$ cat config.mk
export PLATFORM = asap7
export DESIGN_NAME = aes_job_arbiter
export DESIGN_NICKNAME = d
export VERILOG_FILES = /design/src/rtl/aes_ctrl_pkg.sv /design/src/rtl/aes_job_arbiter_rr_arbiter.sv /design/src/rtl/aes_job_arbiter.sv
export SDC_FILE = /design/constraint.sdc
export NUM_CORES = 2
export LEC_CHECK = 0
export ABC_AREA = 1
export BUFFER_PORTS_ARGS = -buffer_cell BUFx2_ASAP7_75t_R
export CELL_PAD_IN_SITES_DETAIL_PLACEMENT = 2
export CELL_PAD_IN_SITES_GLOBAL_PLACEMENT = 2
export CORE_AREA = 1 1 53.5 53.7
export CORNER = TC
export DETAILED_ROUTE_END_ITERATION = 12
export DIE_AREA = 0 0 54.5 54.7
export GPL_ROUTABILITY_DRIVEN = 0
export HOLD_SLACK_MARGIN = 6.0
export MAX_ROUTING_LAYER = M5
export PLACE_DENSITY_LB_ADDON = 0.1
export REMOVE_ABC_BUFFERS = 1
export SLEW_MARGIN = 20
export SYNTH_ARGS = -nofsm -noshare
export SYNTH_HDL_FRONTEND = slang
export SYNTH_SLANG_ARGS = --single-unit
$ cat constraint.sdc
# times in ps, capacitances in fF
create_clock -name clock -period 2310 [get_ports clock]
set_input_delay 346.5 -clock clock [delete_from_list [all_inputs] [get_ports clock]]
set_output_delay 346.5 -clock clock [all_outputs]
set_load 0.5 [all_outputs]
$ cat src/rtl/aes_ctrl_pkg.sv
// Shared types and helpers for the AES job arbiter: FSM states, block
// pack/unpack between the flat 128-bit bus and the byte matrix, counter widths.
package aes_ctrl_pkg;

  localparam int unsigned BLOCK_W = 128;
  localparam int unsigned CED_W   = 6;
  localparam int unsigned TIMER_W = 6;
  localparam int unsigned RETRY_W = 3;

  typedef enum logic [2:0] {
    ST_IDLE,
    ST_LOAD,
    ST_RUN,
    ST_CHECK,
    ST_RESP
  } state_e;

  // Byte [r][c] of the AES state sits at bits [8*(4*r+c)+:8] of the flat bus
  typedef logic [3:0][3:0][7:0] aes_state_t;

  function automatic aes_state_t unpack_block(input logic [BLOCK_W-1:0] v);
    aes_state_t s;
    for (int r = 0; r < 4; r++)
      for (int c = 0; c < 4; c++)
        s[r][c] = v[8*(4*r+c) +: 8];
    return s;
  endfunction

  function automatic logic [BLOCK_W-1:0] pack_block(input aes_state_t s);
    logic [BLOCK_W-1:0] v;
    for (int r = 0; r < 4; r++)
      for (int c = 0; c < 4; c++)
        v[8*(4*r+c) +: 8] = s[r][c];
    return v;
  endfunction

endpackage

$ cat src/rtl/aes_job_arbiter_rr_arbiter.sv
// Combinational round-robin picker: first set request at or after ptr,
// wrapping modulo NUM_REQ; returns one-hot grant, its index and a valid flag.
module rr_arbiter #(
  parameter int unsigned NUM_REQ = 4,
  parameter int unsigned ID_W    = 2
) (
  input  logic [NUM_REQ-1:0] req,
  input  logic [ID_W-1:0]    ptr,
  output logic [NUM_REQ-1:0] grant,
  output logic [ID_W-1:0]    idx,
  output logic               any
);

  logic [ID_W-1:0] cand;

  always_comb begin
    grant = '0;
    idx   = '0;
    any   = 1'b0;
    cand  = '0;
    for (int unsigned i = 0; i < NUM_REQ; i++) begin
      cand = ID_W'((32'(ptr) + i) % NUM_REQ);
      if (!any && req[cand]) begin
        any         = 1'b1;
        idx         = cand;
        grant[cand] = 1'b1;
      end
    end
  end

endmodule

$ cat src/rtl/aes_job_arbiter.sv
// Shares one iterative aes_128 core among NUM_REQ requesters: round-robin grant,
// launch, retry on detected fault, timeout abort, single response channel.
module aes_job_arbiter
  import aes_ctrl_pkg::*;
#(
  parameter int unsigned NUM_REQ   = 4,
  parameter int unsigned ID_W      = $clog2(NUM_REQ),
  parameter int unsigned MAX_RETRY = 2,
  parameter int unsigned TIMEOUT   = 63
) (
  input  logic                       clock,
  input  logic                       reset,
  input  logic [NUM_REQ-1:0]         req_valid,
  output logic [NUM_REQ-1:0]         req_ready,
  input  logic [NUM_REQ*BLOCK_W-1:0] req_data,
  input  logic [NUM_REQ*BLOCK_W-1:0] req_key,
  input  logic [NUM_REQ*CED_W-1:0]   req_ced,
  output logic                       core_reset,
  output logic [BLOCK_W-1:0]         core_data,
  output logic [BLOCK_W-1:0]         core_key,
  output logic [1:0]                 core_ced,
  output logic [3:0]                 core_ced_rnd,
  input  logic [BLOCK_W-1:0]         core_ct,
  input  logic                       core_done,
  input  logic                       core_fault,
  output logic                       rsp_valid,
  input  logic                       rsp_ready,
  output logic [ID_W-1:0]            rsp_id,
  output logic [BLOCK_W-1:0]         rsp_data,
  output logic                       rsp_fault,
  output logic                       rsp_timeout,
  output logic [RETRY_W-1:0]         rsp_retries
);

  state_e               state_q, state_d;
  logic [NUM_REQ-1:0]   grant;
  logic [ID_W-1:0]      grant_idx;
  logic                 grant_any;
  logic [ID_W-1:0]      ptr;
  logic [ID_W-1:0]      job_id;
  logic [TIMER_W-1:0]   timer;
  logic [RETRY_W-1:0]   retry_cnt;
  logic [BLOCK_W-1:0]   ct_q;
  logic                 fault_q;
  logic                 timeout_hit;
  logic                 retry_ok;

  rr_arbiter #(.NUM_REQ(NUM_REQ), .ID_W(ID_W)) u_rr (
    .req   (req_valid),
    .ptr   (ptr),
    .grant (grant),
    .idx   (grant_idx),
    .any   (grant_any)
  );

  // Grant is only offered while idle and never during reset
  assign req_ready   = (state_q == ST_IDLE && !reset) ? grant : '0;
  assign timeout_hit = (timer == TIMER_W'(TIMEOUT - 1));
  assign retry_ok    = fault_q && (retry_cnt < RETRY_W'(MAX_RETRY));

  always_ff @(posedge clock or posedge reset) begin
    if (reset) state_q <= ST_IDLE;
    else       state_q <= state_d;
  end

  always_comb begin
    state_d = state_q;
    unique case (state_q)
      ST_IDLE:  if (grant_any) state_d = ST_LOAD;
      ST_LOAD:  state_d = ST_RUN;
      ST_RUN: begin
        if (core_done)        state_d = ST_CHECK;
        else if (timeout_hit) state_d = ST_RESP;
      end
      ST_CHECK: state_d = retry_ok ? ST_LOAD : ST_RESP;
      ST_RESP:  if (rsp_ready) state_d = ST_IDLE;
      default:  state_d = ST_IDLE;
    endcase
  end

  // Job latch, core drive, run bookkeeping and response registers
  always_ff @(posedge clock or posedge reset) begin
    if (reset) begin
      ptr          <= '0;
      job_id       <= '0;
      core_reset   <= 1'b1;
      core_data    <= '0;
      core_key     <= '0;
      core_ced     <= '0;
      core_ced_rnd <= '0;
      timer        <= '0;
      retry_cnt    <= '0;
      ct_q         <= '0;
      fault_q      <= 1'b0;
      rsp_valid    <= 1'b0;
      rsp_id       <= '0;
      rsp_data     <= '0;
      rsp_fault    <= 1'b0;
      rsp_timeout  <= 1'b0;
      rsp_retries  <= '0;
    end else begin
      core_reset <= (state_d != ST_RUN);
      unique case (state_q)
        ST_IDLE: begin
          if (grant_any) begin
            core_data                <= req_data[BLOCK_W*int'(grant_idx) +: BLOCK_W];
            core_key                 <= req_key[BLOCK_W*int'(grant_idx) +: BLOCK_W];
            {core_ced, core_ced_rnd} <= req_ced[CED_W*int'(grant_idx) +: CED_W];
            job_id                   <= grant_idx;
            ptr       <= (grant_idx == ID_W'(NUM_REQ - 1)) ? '0 : grant_idx + ID_W'(1);
            retry_cnt <= '0;
          end
        end
        ST_LOAD: timer <= '0;
        ST_RUN: begin
          timer <= timer + TIMER_W'(1);
          if (core_done) begin
            ct_q    <= core_ct;
            fault_q <= core_fault;
          end else if (timeout_hit) begin
            rsp_valid   <= 1'b1;
            rsp_id      <= job_id;
            rsp_data    <= '0;
            rsp_fault   <= 1'b0;
            rsp_timeout <= 1'b1;
            rsp_retries <= retry_cnt;
          end
        end
        ST_CHECK: begin
          if (retry_ok) begin
            retry_cnt <= retry_cnt + RETRY_W'(1);
          end else begin
            rsp_valid   <= 1'b1;
            rsp_id      <= job_id;
            rsp_data    <= ct_q;
            rsp_fault   <= fault_q;
            rsp_timeout <= 1'b0;
            rsp_retries <= retry_cnt;
          end
        end
        ST_RESP: if (rsp_ready) rsp_valid <= 1'b0;
        default: ;
      endcase
    end
  end

endmodule
==> results.md <==
- Status: complete, no violations
- Post-layout instance area: 707 µm²
- Top cells by area, synth: DFFASRHQNx1 (38%), AOI21x1 (17%), NAND2x1 (8.9%)
- RSZ-0062 raised after global routing: false
- Routed M4 length: 4000 µm
- M2 Wirelength: 9910 µm
- Worst Setup End Kind: flip-flop
- Detailed Routing Iterations Pass 1: 4
- Most common cell after layout, fill and taps aside: BUFx2
- Clock sinks: ~540
- Routed len/inst: 4.11 µm
- Vias per cell: 6.73
- Crit Path Category: in2reg
- CTS tree: done
- Antenna Violating Nets Remaining: 0
- Total CTS buffers: 39
- Synth area leader: DFFASRHQNx1
- Setup Buffers After CTS: 0
- Post-synth top area share: 38.3%
- Setup TNS: 0 ps
- Antenna cells: 0
- GRT Util Overall: 14.0%
- Final Hold Vio Count: 0
- Die area: 2980 µm²
- PortBufs: 1587
- # nets final: between 7000 and 8000
- Synth cell types: 32
- Most frequent cells in the layout: BUFx2 (1594), AOI21x1 (796), INVx1 (689)
- Die W: 54.5 µm
- Core area: 2750 µm²
- Iter 0 DRT Violations: about 700
- Worst rel slew slack: 21.8%
- Die Ht: 54.7 µm
- Largest net degree at the start of global routing: 109
- Vias in the first global route: 44326
- Starting density of the core: 19.6%
- CP peak stage delay: around 110 ps
- Worst Tran Pin Value: 250 ps
- Area Growth Syn to Fin: 31.3%
- DR DRC count: 0
- Clock transition at path regs: approximately 16 ps
- WP data required: 2378 ps
- Warnings from Yosys: 1
- Post-layout util: 25.7%
- HP Class: reg2reg
- GR Overflow Total: 0
- Crit path DAT: about 1100 ps
- Sequential area share after synthesis: 38.3%
- Count of pins over their slew limit: 0
- CP Max Fanout: 63
- Detailed placement HPWL: 22700 µm
- Critical path's slowest cell: BUFx3
- Site Rows: a little under 200
- Mean Syn Cell Area: 0.130 µm²
- Wirelength, routed: 27700 µm
- #FFs+latches synth: 544
- Clock root buffer master: BUFx16f
- Final period util: between 40% and 50%
- Clock latency on the worst-skew pair: 93 ps
- Netlist Area Pre-Place: 538 µm²
- Min Tclk post-route: 1019 ps
- Resize count post-CTS: 0
- Area after DPL: between 600 and 700 µm²
- Crit-path cells: BUFx2, NAND2x1, INVx1, NOR2x1, NAND2x1, AOI21x1, NAND2x1, AOI21x1, BUFx3, BUFx6f, BUFx6f, BUFx6f, BUFx3, NAND2x1, AOI21x1, NOR2x1, AOI21x1
- Startpoint types: input pin
- Fillers: 14822
- WL M3: 10700 µm
- Top-Level Pins: 1588
- Syn Inst Count: 4148
- DR vias: 45284
- Fraction of layout cells with a size suffix above 1: 33.8%
- First-pass GRT wire length: 36500 µm
- Setup violators final: 0
- Fmax: 982 MHz
- Clock Skew: 10.4 ps
- Hold_buf cts: 0
- Clock tree buffer depth: 3
- Max Cap Violations: 0
- H-tree depth: 2
cell type report:
type	instances	area, µm²	share of cell area, %
inverter	691	30.3	4.29
clock inverter	10	1.69	0.239
timing repair buffer	1680	131	18.5
multi-input combinational	2618	277	39.2
sequential	544	206	29.2
tie	544	23.8	3.37
tap	584	17.0	2.41
clock buffer	59	19.4	2.75
cells in the mapped netlist (all sizes together):
cell type / count
AND2: 269
AND3: 11
AND4: 1
AO21: 182
AO22: 2
AO32: 1
AOI21: 796
BUF: 294
DFFASRHQN: 544
INV: 691
NAND2: 551
NOR2: 386
NOR3: 224
OA21: 9
OAI21: 10
OAI22: 129
OR2: 39
OR3: 3
OR4: 1
TIEHI: 1
XNOR2: 1
XOR2: 3
flip-flops by register name (all words and copies together), names as in the netlist, 3 cells and up:
signal / cells
rsp_retries: 3
core_ced_rnd: 4
core_data: 128
timer: 6
state_q: 3
core_key: 128
rsp_data: 128
retry_cnt: 3
ct_q: 128
worst paths after layout:
check                             start        endpoint  slack, ps  cells past startpoint
setup / recovery           req_valid[0]  core_data[112]       1291                     17
hold / removal                 ct_q[14]    rsp_data[14]         54                      1
setup reg to reg                 ptr[0]  core_data[112]       1392                     16
hold reg to reg                ct_q[14]    rsp_data[14]         54                      1
max in group asynchronous         reset    core_key[44]       1799                      5
min in group asynchronous         reset    core_key[57]        261                      2
routing by layer:
metal,part of all wire [%],vias to the layer above,global-route usage (%)
M5,11,0,6.74
M7,0,-,-
M4,14,983,7.99
M1,-,16384,-
M3,39,2573,18.0
M2,36,25344,21.5
M6,0,0,-
cells by family after synthesis:
| family | Yosys count | share of synthesized area, % |
|---|---|---|
| other | 1 | 0.00813 |
| AND/OR/NAND/NOR | 1485 | 27.2 |
| flip-flops | 544 | 38.3 |
| buffers and inverters | 985 | 10.2 |
| AO/OA/AOI/OAI | 1129 | 24.2 |
| XOR/XNOR | 4 | 0.119 |
worst max-delay path: cells and delay by family:
family / cells / cell delay, ps
buffers and inverters: 7 / 394
AOI/OAI and AO/OA: 4 / 72
and+or+nand+nor: 6 / 110
stage by stage:
step                hold WS [ps]  setup WS (ps)  instances
finish                      54.1           1291       6730
global route                54.7           1276       6730
CTS                         51.6           1325       6708
detailed placement          56.3           1270       6639
global placement            55.9           1271       6639
floorplan                   54.3          -1176       4397
Power is left out: the tool's default activity adds up to more than one toggle a clock period on the data nets, which glitch-free logic cannot reach.
